File: config.mk
export PLATFORM = ihp-sg13g2
export DESIGN_NAME = fix_ari_mul
export DESIGN_NICKNAME = d
export VERILOG_FILES = /design/src/rtl/fix_ari_mul.sv
export SDC_FILE = /design/constraint.sdc
export NUM_CORES = 1
export LEC_CHECK = 0
export ABC_AREA = 0
export BUFFER_PORTS_ARGS = -buffer_cell sg13g2_buf_2
export CAP_MARGIN = 20
export CORE_ASPECT_RATIO = 0.75
export CORE_MARGIN = 25
export CORE_UTILIZATION = 35
export CTS_CLUSTER_SIZE = 6
export DETAILED_ROUTE_END_ITERATION = 8
export RECOVER_POWER = 25
export SETUP_SLACK_MARGIN = 0.2
export SKIP_CTS_REPAIR_TIMING = 1
export SYNTH_ARGS = -nofsm -noshare
export SYNTH_HDL_FRONTEND = slang
export SYNTH_SLANG_ARGS = --single-unit
File: constraint.sdc
create_clock -name clk -period 3.65 [get_ports clk]
set_clock_uncertainty 0.1 [all_clocks]
set_input_delay 0.73 -clock clk [delete_from_list [all_inputs] [get_ports clk]]
set_output_delay 0.73 -clock clk [all_outputs]
set_load 0.02 [all_outputs]
File: src/rtl/fix_ari_mul.sv
// Three-stage signed fixed-point multiplier: full product plus a Q(WIDTH-FRAC).FRAC
// re-quantised copy. One operand pair per cycle, no stalls.
module fix_ari_mul #(
  parameter int WIDTH = 16,
  parameter int FRAC  = 8
) (
  input  logic                     clk,
  input  logic                     rst,
  input  logic signed [WIDTH-1:0]  data_in1,
  input  logic signed [WIDTH-1:0]  data_in2,
  output logic signed [2*WIDTH-2:0] data_out,
  output logic signed [WIDTH-1:0]  data_out_round
);

  localparam int H  = WIDTH - FRAC;   // signed high half width
  localparam int PW = 2*WIDTH - 1;    // product width
  localparam int MW = H + FRAC + 1;   // signed-high x unsigned-low product width

  typedef struct packed {
    logic signed [2*H-1:0]    hh;
    logic signed [MW-1:0]     hl;
    logic signed [MW-1:0]     lh;
    logic        [2*FRAC-1:0] ll;
  } pp_t;

  // S1: operand registers
  logic signed [WIDTH-1:0] a_q, b_q;

  always_ff @(posedge clk) begin
    if (rst) begin
      a_q <= '0;
      b_q <= '0;
    end else begin
      a_q <= data_in1;
      b_q <= data_in2;
    end
  end

  // S2: split each operand as hi*2^FRAC + lo, hi signed, lo unsigned
  logic signed [H-1:0]      ah, bh;
  logic        [FRAC-1:0]   al, bl;
  logic signed [2*H-1:0]    ah_w, bh_w;
  logic signed [MW-1:0]     ah_m, bh_m, al_m, bl_m;
  logic        [2*FRAC-1:0] al_w, bl_w;
  pp_t                      pp_d, pp_q;

  assign ah = a_q[WIDTH-1:FRAC];
  assign bh = b_q[WIDTH-1:FRAC];
  assign al = a_q[FRAC-1:0];
  assign bl = b_q[FRAC-1:0];

  // Operands pre-extended to the product width so each multiply is exact.
  assign ah_w = {{H{ah[H-1]}}, ah};
  assign bh_w = {{H{bh[H-1]}}, bh};
  assign ah_m = {{(MW-H){ah[H-1]}}, ah};
  assign bh_m = {{(MW-H){bh[H-1]}}, bh};
  assign al_m = {{(MW-FRAC){1'b0}}, al};
  assign bl_m = {{(MW-FRAC){1'b0}}, bl};
  assign al_w = {{FRAC{1'b0}}, al};
  assign bl_w = {{FRAC{1'b0}}, bl};

  always_comb begin
    pp_d    = '0;
    pp_d.hh = ah_w * bh_w;
    pp_d.hl = ah_m * bl_m;
    pp_d.lh = al_m * bh_m;
    pp_d.ll = al_w * bl_w;
  end

  always_ff @(posedge clk) begin
    if (rst) pp_q <= '0;
    else     pp_q <= pp_d;
  end

  // S3: align and sum modulo 2^PW; only (-2^(WIDTH-1))^2 wraps
  logic signed [PW-1:0] hh_x, hl_x, lh_x, ll_x, sum;

  assign hh_x = {{(PW-2*H){pp_q.hh[2*H-1]}}, pp_q.hh};
  assign hl_x = {{(PW-MW){pp_q.hl[MW-1]}}, pp_q.hl};
  assign lh_x = {{(PW-MW){pp_q.lh[MW-1]}}, pp_q.lh};
  assign ll_x = {{(PW-2*FRAC){1'b0}}, pp_q.ll};
  assign sum  = (hh_x <<< (2*FRAC)) + ((hl_x + lh_x) <<< FRAC) + ll_x;

  always_ff @(posedge clk) begin
    if (rst) data_out <= '0;
    else     data_out <= sum;
  end

  // Keep sign, floor away FRAC LSBs, wrap the high integer bits.
  assign data_out_round = {data_out[PW-1], data_out[WIDTH+FRAC-2:WIDTH],
                           data_out[WIDTH-1:FRAC]};

endmodule

==> key figures, run 1 <==
Placement
  • Number of port buffers: 80
  • Dpl hpwl: around 49 mm
  • Routability Congestion: around 0.49
  • Post-detailed-placement cell area: 29900 sq um

GRT
  • First-pass GRT wire length: roughly 95 mm
  • Antenna violations before repair: 0
  • Number of global-route vias before repair: 15500
  • Largest net degree at the start of global routing: 17
  • GRT Resource Usage Total: 0.0646
  • Overflow left after global routing: 0

Yosys
  • Xor/xnor share of the synthesized area: 0.213
  • Simple-gate area share of the yosys netlist: 0.296
  • Syn avg cell area: ~12 sq um
  • Part of the Yosys area used for sequential elements: 0.205
  • Number of warnings reported in the yosys synthesis log: 1
  • Cell area after technology mapping: 30200 sq um
  • Largest family of logic cells by synthesized area: simple AND/OR/NAND/NOR gates
  • Compound-Gate Fraction of Synth Area: 0.165
  • Number of synthesized register bits: about 130
  • Post-Syn Instances: ~2500
  • Distinct cells, synth: 39
  • Multiplexer share of the synthesized area: 0.00902

Die
  • Area of the die: 118000 sq um
  • Number of cell rows: 66
  • Vertical die dimension: approximately 300 microns
  • Tap cell count: 0
  • Core Region: ~84000 sq um
  • Top-level I/O count: 81
  • Die width: between 300 and 400 microns
  • Initial cell density of the core: 0.357

Job
  • Max Cap Violations: 0

Detailed routing
  • Residual antenna-violating net count after detailed routing: 0
  • Average vias per placed instance: 5.94
  • Detailed-route via count: 15800
  • Iteration-0 DRC count of the detailed router: 845
  • Metal3 WL: about 31 mm
  • Metal4 Routed Length: ~1.7 mm
  • Drt first pass iters: 5
  • DRC violation count after routing: 0
  • Final wirelength: about 60 mm
  • Length of routed wiring on Metal2: ~27 mm
  • Drt wl/cell: approximately 22 microns

Critical path
  • Top fanout value on the critical path: 8
  • Startpoint type of the worst setup path: flip-flop
  • Crit path arrival time: about 3300 ps
  • Required time at the endpoint of the critical path: around 3700 ps
  • Endpoint class of the critical path: flip-flop
  • CP peak stage delay: between 200 and 300 ps
  • Most common cell type on the critical path: sg13g2_a21oi_1
  • Setup slack on the worst flop-to-flop path: just over 400 ps
  • Category of cells accounting for the largest share of critical-path delay: compound AO/OA/AOI/OAI gates
  • Series of cell instances along the critical path: buf_1 -> buf_1 -> nand2_1 -> nand3_1 -> a21oi_1 -> a221oi_1 -> xor2_1 -> a21oi_1 -> nand2b_1 -> a221oi_1 -> xnor2_1 -> or2_1 -> a21oi_1 -> a21oi_2 -> o21ai_1 -> nor2b_1 -> o21ai_1 -> a22oi_1 -> xor2_1 -> a21oi_1
  • Type of the setup path with the least slack: reg -> reg
  • Critical path's slowest cell: sg13g2_xor2_1
  • Buffers & Inverters on Critical Path: 2

Power and ir drop
  • PD cells: 187 nW/um^2
  • Leakage: approximately 3400 nW
  • Worst vdd ir: 12.5 mV

Layout
  • Storage element area: slightly above 6000 sq um
  • Number of filler instances in the final layout: between 5000 and 6000
  • Area delta synth->final: 7.44%
  • Inserted Diodes: 0
  • Fraction of final layout cells sized beyond drive strength 1: 0.0680
  • Multi-input logic area: 20600 sq um
  • Most frequent standard cell in the layout excluding fill and tap cells: sg13g2_nand2_1
  • Total non-filler cell area in the finished layout: 32400 sq um
  • Top library cells by usage in the layout, fill and taps aside: 367 x sg13g2_nand2_1, 334 x sg13g2_xnor2_1, 244 x sg13g2_nor2_1, 227 x sg13g2_o21ai_1, 167 x sg13g2_buf_1
  • Final Net Count: about 2700

Outcome
  • Outcome: finished, violations left
  • Violated checks: fanout limit

Timing
  • Slew @ Worst Pin: between 400 and 500 ps
  • Setup violations, final: 0
  • Final period util: 0.889
  • Hold Violations, Final: 0
  • Unrepaired setup endpoints after global routing: true
  • Highest achievable clock rate: between 300 and 400 MHz
  • Final count of pins violating max slew: 0
  • Final min period: 3240 ps
  • Worst slack on hold paths: 153 ps
  • Slew HR: 0.833
  • Pins over their fanout limit: 1

CTS
  • TritonCTS clock tree: built
  • TritonCTS buffer count: between 40 and 50
  • Number of sinks handled by clock tree synthesis: between 100 and 150
  • Number of buffers on the longest clock path: 3
  • CTS clock-pin slew for the worst setup and hold paths: approximately 20 ps
  • CTS H-tree lvls: 5
  • Root Buffer Master: sg13g2_buf_16
  • Later-pin clock latency in the skew report: approximately 300 ps

Hold path
  • Min-delay worst type: reg -> reg
[routing by layer]
| metal | vias to the layer above | GRT usage | part of all wire |
|---|---|---|---|
| Metal2 | 7052 | 0.135 | 0.45 |
| Metal1 | 8380 | - | - |
| Metal5 | - | 0 | 0.00038 |
| Metal3 | 367 | 0.123 | 0.52 |
| Metal4 | 4 | 0.000493 | 0.029 |
[final timing paths]
check             cells after the start    start     endpoint
setup / recovery                     20   a_q[2]     lh_x[14]
hold / removal                        1  ll_x[6]  data_out[6]
setup reg to reg                     20   a_q[2]     lh_x[14]
hold reg to reg                       1  ll_x[6]  data_out[6]
[cell type report]
cell class | instances | area share
Timing Repair Buffer | 263 | 0.0646
Multi-Input combinational cell | 2029 | 0.636
Clock buffer | 49 | 0.0686
Inverter | 67 | 0.0114
Sequential cell | 126 | 0.191
Tie cell | 126 | 0.0282
Clock inverter | 2 | 0.000336
[power breakdown]
| group | internal [mW] | switching, mW | total (mW) |
|---|---|---|---|
| Sequential | 2.06 | 0.0883 | 2.15 |
| Combinational | 0.547 | 0.781 | 1.33 |
| Clock | 1.94 | 0.643 | 2.59 |
| Total | 4.55 | 1.51 | 6.07 |
[through the flow]
| step | util | power, mW | instances | TNS, ps | worst slack [ps] |
|---|---|---|---|---|---|
| global route | 0.384 | 6.34 | 2662 | 0 | 181 |
| global placement | 0.355 | 3.44 | 2582 | 0 | 98.7 |
| finish | 0.384 | 6.07 | 2662 | 0 | 407 |
| floorplan | - | 3.25 | 2610 | 0 | 768 |
| detailed placement | 0.355 | 3.48 | 2582 | 0 | 18.4 |
| CTS | 0.381 | 6.09 | 2633 | -395 | -84.9 |
[cell usage after synthesis]
cell,count,area [sq um]
sg13g2_a21o_1,42,533
sg13g2_a21oi_1,130,1180
sg13g2_a21oi_2,9,131
sg13g2_a221oi_1,31,450
sg13g2_a22oi_1,57,618
sg13g2_and2_1,80,726
sg13g2_and3_1,6,76.2
sg13g2_and3_2,1,12.7
sg13g2_and4_1,9,131
sg13g2_buf_1,137,994
sg13g2_buf_16,7,318
sg13g2_buf_2,52,472
sg13g2_buf_4,37,537
sg13g2_buf_8,29,684
sg13g2_dfrbpq_1,126,6170
sg13g2_inv_1,65,354
sg13g2_inv_2,2,14.5
sg13g2_mux2_1,15,272
sg13g2_nand2_1,368,2670
sg13g2_nand2_2,6,65.3
sg13g2_nand2b_1,62,562
sg13g2_nand3_1,48,435
sg13g2_nand3b_1,10,127
sg13g2_nand4_1,24,261
sg13g2_nor2_1,244,1770
sg13g2_nor2_2,7,76.2
sg13g2_nor2b_1,85,771
sg13g2_nor2b_2,1,12.7
sg13g2_nor3_1,41,372
sg13g2_nor3_2,1,16.3
sg13g2_nor4_1,9,98.0
sg13g2_nor4_2,3,65.3
sg13g2_o21ai_1,227,2060
sg13g2_or2_1,55,499
sg13g2_or3_1,12,152
sg13g2_or4_1,3,43.5
sg13g2_tiehi,1,7.26
sg13g2_xnor2_1,334,4850
sg13g2_xor2_1,109,1580
[sequential cells by signal, indices dropped and copies added, names as in the netlist]
name      count
hh_x         15
b_q          16
ll_x         16
data_out     31
a_q          16
lh_x         16
hl_x         16
[logic make-up (layout without fill, tap and decap cells)]
logic type | after synthesis | after routing
AO/OA/AOI/OAI | 496 | 496
XOR/XNOR | 443 | 443
buffers and inverters | 329 | 381
flip-flops | 126 | 126
multiplexers | 15 | 15
other | 1 | 126
AND/OR/NAND/NOR | 1075 | 1075
(Power assumes the default switching activity.)
==> run 2, diff against run 1 <==
--- a/config.mk
+++ b/config.mk
@@ -5,7 +5,7 @@
 export SDC_FILE = /design/constraint.sdc
 export NUM_CORES = 1
 export LEC_CHECK = 0
-export ABC_AREA = 0
+export ABC_AREA = 1
 export BUFFER_PORTS_ARGS = -buffer_cell sg13g2_buf_2
 export CAP_MARGIN = 20
 export CORE_ASPECT_RATIO = 0.75
@@ -19,3 +19,4 @@
 export SYNTH_ARGS = -nofsm -noshare
 export SYNTH_HDL_FRONTEND = slang
 export SYNTH_SLANG_ARGS = --single-unit
+export TNS_END_PERCENT = 5
==> constraint.sdc (replaced) <==
create_clock -name clk -period 4.1 [get_ports clk]
set_clock_uncertainty 0.1 [all_clocks]
set_input_delay 0.82 -clock clk [delete_from_list [all_inputs] [get_ports clk]]
set_output_delay 0.82 -clock clk [all_outputs]
set_load 0.02 [all_outputs]
==> run 2 against run 1 <==
Against the previous run: the flow still finishes with violations (fanout limit); area after synthesis is 17% lower; synthesized cell count is 14% lower; worst hold slack hardly changed; flip-flop and latch count stayed put; first-iteration DRC count is 39% lower; die area is 14% lower.
==> key figures, run 2 <==
Layout
  • Most frequent standard cell in the layout excluding fill and tap cells: sg13g2_nand2_1
  • Multi-input logic area: roughly 17000 sq um
  • Area delta synth->final: 13.1%
  • Storage element area: between 6000 and 7000 sq um
  • Top reg by flops: data_out
  • Fin cells: ~2400
  • Number of filler instances in the final layout: between 4000 and 5000
  • Number of flip-flops under the largest register name: 31
  • Fraction of final layout cells sized beyond drive strength 1: 0.0838
  • Final Net Count: 2398
  • Top library cells by usage in the layout, fill and taps aside: 407 x sg13g2_nand2_1, 250 x sg13g2_xnor2_1, 220 x sg13g2_inv_1, 193 x sg13g2_nor2_1, 154 x sg13g2_xor2_1
  • Total non-filler cell area in the finished layout: between 20000 and 30000 sq um
  • Inserted Diodes: 0

Die
  • Tap cell count: 0
  • Area of the die: between 100000 and 150000 sq um
  • Number of cell rows: a little over 60
  • Die width: between 300 and 400 microns
  • Top-level I/O count: between 80 and 90
  • Vertical die dimension: between 200 and 300 microns
  • Core Region: between 70000 and 80000 sq um
  • Initial cell density of the core: 0.353

Critical path
  • Top fanout value on the critical path: 8
  • Origin of the critical flop-to-flop path: b_q[11]
  • Worst flop-to-flop path endpoint: lh_x[14]
  • Startpoint type of the worst setup path: flip-flop
  • R2R cell count: 27
  • Endpoint class of the critical path: flip-flop
  • Setup slack on the worst flop-to-flop path: slightly below 900 ps
  • Crit path arrival time: ~3300 ps
  • Type of the setup path with the least slack: reg -> reg
  • Required time at the endpoint of the critical path: 4160 ps

Detailed routing
  • Residual antenna-violating net count after detailed routing: 0
  • Drt first pass iters: 5
  • Iteration-0 DRC count of the detailed router: slightly above 500
  • Detailed-route via count: between 10000 and 15000
  • Drt wl/cell: about 20 microns
  • DRC violation count after routing: 0
  • Final wirelength: approximately 47 mm
  • Average vias per placed instance: 5.34

Placement
  • Number of port buffers: 80
  • Post-detailed-placement cell area: ~26000 sq um
  • Dpl hpwl: 39.3 mm
  • Routability Congestion: 0.476
  • Dpl cells: between 2000 and 2500

Yosys
  • Distinct cells, synth: 32
  • Number of synthesized register bits: around 130
  • Cell area after technology mapping: around 25000 sq um
  • Part of the Yosys area used for sequential elements: 0.245
  • List of most frequent post-synthesis cells: 407 x sg13g2_nand2_1, 250 x sg13g2_xnor2_1, 217 x sg13g2_inv_1
  • Synth area leader: sg13g2_dfrbpq_1
  • Post-Syn Instances: roughly 2100
  • Top cell type's share of synthesized area: 0.245
  • Syn avg cell area: around 12 sq um
  • Most repeated cell in the gate-level netlist after synthesis: sg13g2_nand2_1
  • Largest cells by area after synthesis: sg13g2_dfrbpq_1 25%, sg13g2_xnor2_1 14%, sg13g2_nand2_1 12%
  • Top flip-flop cell by instance count after synthesis: sg13g2_dfrbpq_1
  • Number of warnings reported in the yosys synthesis log: 1

Timing
  • Final min period: approximately 3200 ps
  • Hold Violations, Final: 0
  • Final count of pins violating max slew: 0
  • Setup violations, final: 0
  • Pins over their fanout limit: 1
  • Unrepaired setup endpoints after global routing: false
  • Final period util: 0.784
  • TNS Setup: 0 ps
  • Slew HR: 0.866
  • Slew @ Worst Pin: between 300 and 400 ps
  • Highest achievable clock rate: just over 300 MHz

CTS
  • CTS clock-pin slew for the worst setup and hold paths: 20 ps
  • TritonCTS buffer count: between 40 and 50
  • Later-pin clock latency in the skew report: roughly 310 ps
  • Number of sinks handled by clock tree synthesis: between 100 and 150
  • CTS H-tree lvls: 5
  • Number of buffers on the longest clock path: 3
  • Root Buffer Master: sg13g2_buf_16
  • TritonCTS clock tree: built

GRT
  • Number of global-route vias before repair: around 13000
  • First-pass GRT wire length: ~76 mm
  • GRT Resource Usage Total: 0.0615
  • Antenna violations before repair: 0
  • Largest net degree at the start of global routing: 17
  • Overflow left after global routing: 0

Job
  • Max Cap Violations: 0

Power and ir drop
  • PD cells: 183 nW/um^2
  • Worst vdd ir: approximately 13 mV
  • Total power consumption of the routed design: roughly 5.2 mW
  • Leakage: ~2800 nW

Hold path
  • Min-delay worst type: reg -> reg
  • Hold EP: data_out[5]
  • Number of cells traversed by the worst hold path: 1
  • HP Start: ll_x[5]

Outcome
  • Outcome: finished, violations left
  • Violated checks: fanout limit
==> run 2: through the flow <==
step | util | worst slack [ps] | hold slack, ps
4_1_cts | 0.400 | 913 | 155
6_report | 0.399 | 884 | 153
2_1_floorplan | - | 1570 | 146
3_5_place_dp | 0.368 | 931 | 149
5_1_grt | 0.399 | 499 | 148
3_3_place_gp | 0.368 | 996 | 148
==> run 2: logic make-up after synthesis <==
logic type	count (synthesis)	share of synthesized area
AOI/OAI and AO/OA	281	0.106
xor gates and xnor gates	404	0.233
buffers and inverters	324	0.0945
DFF	126	0.245
other	1	0.000288
and+or+nand+nor	993	0.321
==> run 2: final cells by class <==
cell class | count | share of cell area
sequential | 126 | 0.217
clock inverter | 2 | 0.000382
inverter | 223 | 0.0431
tie | 126 | 0.0321
timing repair buffer | 160 | 0.0458
multi-input combinational | 1678 | 0.584
clock buffer | 49 | 0.0781
==> run 2: worst max-delay path, stage by stage (launching register included) <==
cell             delay [ps]
sg13g2_dfrbpq_1         230
sg13g2_buf_1            190
sg13g2_buf_1            200
sg13g2_nand2_1          160
sg13g2_xor2_1           160
sg13g2_xnor2_1          130
sg13g2_nand2_1          150
sg13g2_a21oi_1          130
sg13g2_nand2b_1         100
sg13g2_xnor2_1          110
sg13g2_xnor2_1          130
sg13g2_xnor2_1          130
sg13g2_xor2_1           150
sg13g2_and2_1           120
sg13g2_nor2_1            40
sg13g2_inv_1             50
sg13g2_nand2_2           50
sg13g2_o21ai_1           70
sg13g2_nand2_2          100
sg13g2_nand2b_1          70
sg13g2_nand3_1          110
sg13g2_nand2_2           60
sg13g2_nand2_2           60
sg13g2_nand2_2           40
sg13g2_nand2_1           80
sg13g2_nand2_2           40
sg13g2_o21ai_1           50
sg13g2_a21oi_1           60
==> run 2: power breakdown <==
part,switching [mW],total [mW],internal [mW]
combinational,0.591,1.01,0.422
sequential,0.0497,1.89,1.84
clock,0.584,2.32,1.73
total,1.22,5.21,3.99
==> run 2: worst max path at each step <==
stage | slack (ps) | depth (start not counted) | start | to
floorplan | 1570 | 23 | b_q[1] | hl_x[13]
global placement | 1000 | 27 | b_q[11] | lh_x[14]
detailed placement | 930 | 27 | b_q[11] | lh_x[14]
CTS | 910 | 27 | a_q[9] | hh_x[14]
global route | 500 | 27 | a_q[2] | lh_x[14]
finish | 880 | 27 | b_q[11] | lh_x[14]
==> run 2: per-layer routing <==
layer | share of wire | routed length (microns) | global-route usage | up-vias
Metal1 | - | - | - | 6976
Metal2 | 0.49 | 23400 | 0.134 | 5445
Metal3 | 0.48 | 22900 | 0.113 | 211
Metal4 | 0.022 | 1050 | 0.000988 | 0
Metal5 | 0 | 0 | 0 | -
==> run 3, diff against run 2 <==
==> constraint.sdc (replaced) <==
create_clock -name clk -period 2.8 [get_ports clk]
set_clock_uncertainty 0.1 [all_clocks]
set_input_delay 0.56 -clock clk [delete_from_list [all_inputs] [get_ports clk]]
set_output_delay 0.56 -clock clk [all_outputs]
set_load 0.02 [all_outputs]
==> run 3 against run 2 <==
Against the previous run: clock power up 46%; count of clock-buffer cells in the layout unchanged; first-iteration DRC count up 12%; largest cell class unchanged; the flow finishes with violations (fanout limit, setup timing); wire length up 3.8%; global-route usage up 0.23 points; critical path type unchanged; critical path depth up 4; sequential share of layout area down 1.6 points; highest routed layer is now Metal5.
==> key figures, run 3 (same netlist as run 2, synthesis figures left out) <==
Timing
  • Highest achievable clock rate: about 340 MHz
  • Hold Violations, Final: 0
  • Worst slack on hold paths: 153 ps
  • Final count of pins violating max slew: 0
  • Pins over their fanout limit: 1
  • Slew @ Worst Pin: around 260 ps
  • Unrepaired setup endpoints after global routing: true
  • Final min period: about 2900 ps
  • Slew HR: 0.895
  • Setup WS post-layout: -104 ps
  • Final period util: 1.04
  • Setup violations, final: 4

CTS
  • Root Buffer Master: sg13g2_buf_16
  • TritonCTS buffer count: 49
  • CTS H-tree lvls: 5
  • Number of sinks handled by clock tree synthesis: roughly 130
  • Number of buffers on the longest clock path: 3
  • CTS clock-pin slew for the worst setup and hold paths: about 20 ps
  • Later-pin clock latency in the skew report: around 300 ps
  • TritonCTS clock tree: built

Layout
  • Top reg by flops: data_out
  • Fraction of final layout cells sized beyond drive strength 1: 0.101
  • Total non-filler cell area in the finished layout: just over 30000 sq um
  • Final Net Count: 2689
  • Top library cells by usage in the layout, fill and taps aside: 396 x sg13g2_nand2_1, 337 x sg13g2_buf_1, 250 x sg13g2_xnor2_1, 218 x sg13g2_inv_1, 191 x sg13g2_nor2_1
  • Most frequent standard cell in the layout excluding fill and tap cells: sg13g2_nand2_1
  • Area delta synth->final: 22.8%
  • Number of filler instances in the final layout: around 4500
  • Inserted Diodes: 0
  • Number of flip-flops under the largest register name: 31

Placement
  • Routability Congestion: between 0.4 and 0.5
  • Post-detailed-placement cell area: around 28000 sq um
  • Dpl hpwl: approximately 41 mm
  • Number of port buffers: 80

Critical path
  • Origin of the critical flop-to-flop path: hl_x[0]
  • Setup slack on the worst flop-to-flop path: -100 ps
  • CP peak stage delay: around 190 ps
  • Source of the critical timing path: hl_x[0]
  • Required time at the endpoint of the critical path: 2880 ps
  • Capturing instance or port of the critical path: data_out[29]
  • Type of the setup path with the least slack: reg -> reg
  • Crit path arrival time: between 2000 and 3000 ps
  • Endpoint class of the critical path: flip-flop
  • Worst flop-to-flop path endpoint: data_out[29]
  • Startpoint type of the worst setup path: flip-flop
  • Top fanout value on the critical path: 3
  • Critical path's slowest cell: sg13g2_dfrbpq_2
  • R2R cell count: 31

Job
  • Max Cap Violations: 0

GRT
  • Overflow left after global routing: 0
  • First-pass GRT wire length: 79.5 mm
  • Number of global-route vias before repair: approximately 14000
  • Antenna violations before repair: 0
  • Largest net degree at the start of global routing: 17
  • GRT Resource Usage Total: 0.0638

Detailed routing
  • Iteration-0 DRC count of the detailed router: roughly 580
  • Drt wl/cell: about 18 microns
  • Residual antenna-violating net count after detailed routing: 0
  • Detailed-route via count: between 10000 and 15000
  • Average vias per placed instance: between 5 and 6
  • Drt first pass iters: 5
  • DRC violation count after routing: 0
  • Final wirelength: 49.1 mm

Die
  • Tap cell count: 0
  • Area of the die: ~100000 sq um
  • Top-level I/O count: just over 80
  • Die width: roughly 360 microns
  • Vertical die dimension: between 200 and 300 microns
  • Initial cell density of the core: 0.353
  • Core Region: roughly 70000 sq um
  • Number of cell rows: 61

Hold path
  • Min-delay worst type: reg -> reg
  • Number of cells traversed by the worst hold path: 1

Power and ir drop
  • Worst vdd ir: about 7.1 mV
  • Total power consumption of the routed design: just under 8 mW
  • Leakage: ~2700 nW
  • PD cells: 252 nW/um^2

Outcome
  • Outcome: finished, violations left
  • Violated checks: fanout limit, setup timing
[run 3: worst min-delay path by stage]
stage | start | endpoint | slack, ps
2_1_floorplan | ll_x[0] | data_out[0] | 150
3_3_place_gp | ll_x[5] | data_out[5] | 150
3_5_place_dp | ll_x[2] | data_out[2] | 150
4_1_cts | ll_x[5] | data_out[5] | 140
5_1_grt | ll_x[5] | data_out[5] | 150
6_report | ll_x[2] | data_out[2] | 150
[run 3: cell type report]
cell class,instances,area [sq um],share of cell area
clock inverter,2,10.9,0.000352
timing repair buffer,451,3650,0.118
multi-input combinational,1678,16700,0.540
clock buffer,49,2220,0.0719
sequential,126,6200,0.200
inverter,223,1230,0.0398
tie,126,914,0.0296
[run 3: metrics by stage]
step	util	setup slack [ps]	setup TNS (ps)	cells
2_1_floorplan	-	269	0	2254
5_1_grt	0.434	-401	-5080	2655
3_3_place_gp	0.398	-0.583	-0.583	2577
3_5_place_dp	0.398	-53.6	-191	2577
6_report	0.434	-104	-221	2655
4_1_cts	0.429	-128	-401	2628
[run 3: power by group]
part           internal (mW)  switching, mW  total, mW
Combinational          0.737          0.903       1.64
Clock                   2.53          0.844       3.38
Sequential              2.69         0.0801       2.77
Total                   5.96           1.83       7.79
[run 3: routing by layer]
layer | track usage | up-vias | routed length, microns
Metal5 | 0 | - | 2
Metal2 | 0.141 | 5681 | 24400
Metal3 | 0.115 | 228 | 23400
Metal1 | - | 7559 | -
Metal4 | 0.000535 | 2 | 1310
[run 3: worst max-delay path, delay by kind of cell, from the launching register on]
kind	cells	cell delay, ps
and+or+nand+nor	24	1860
buffers and inverters	5	410
AOI/OAI and AO/OA	2	210
DFF	1	190
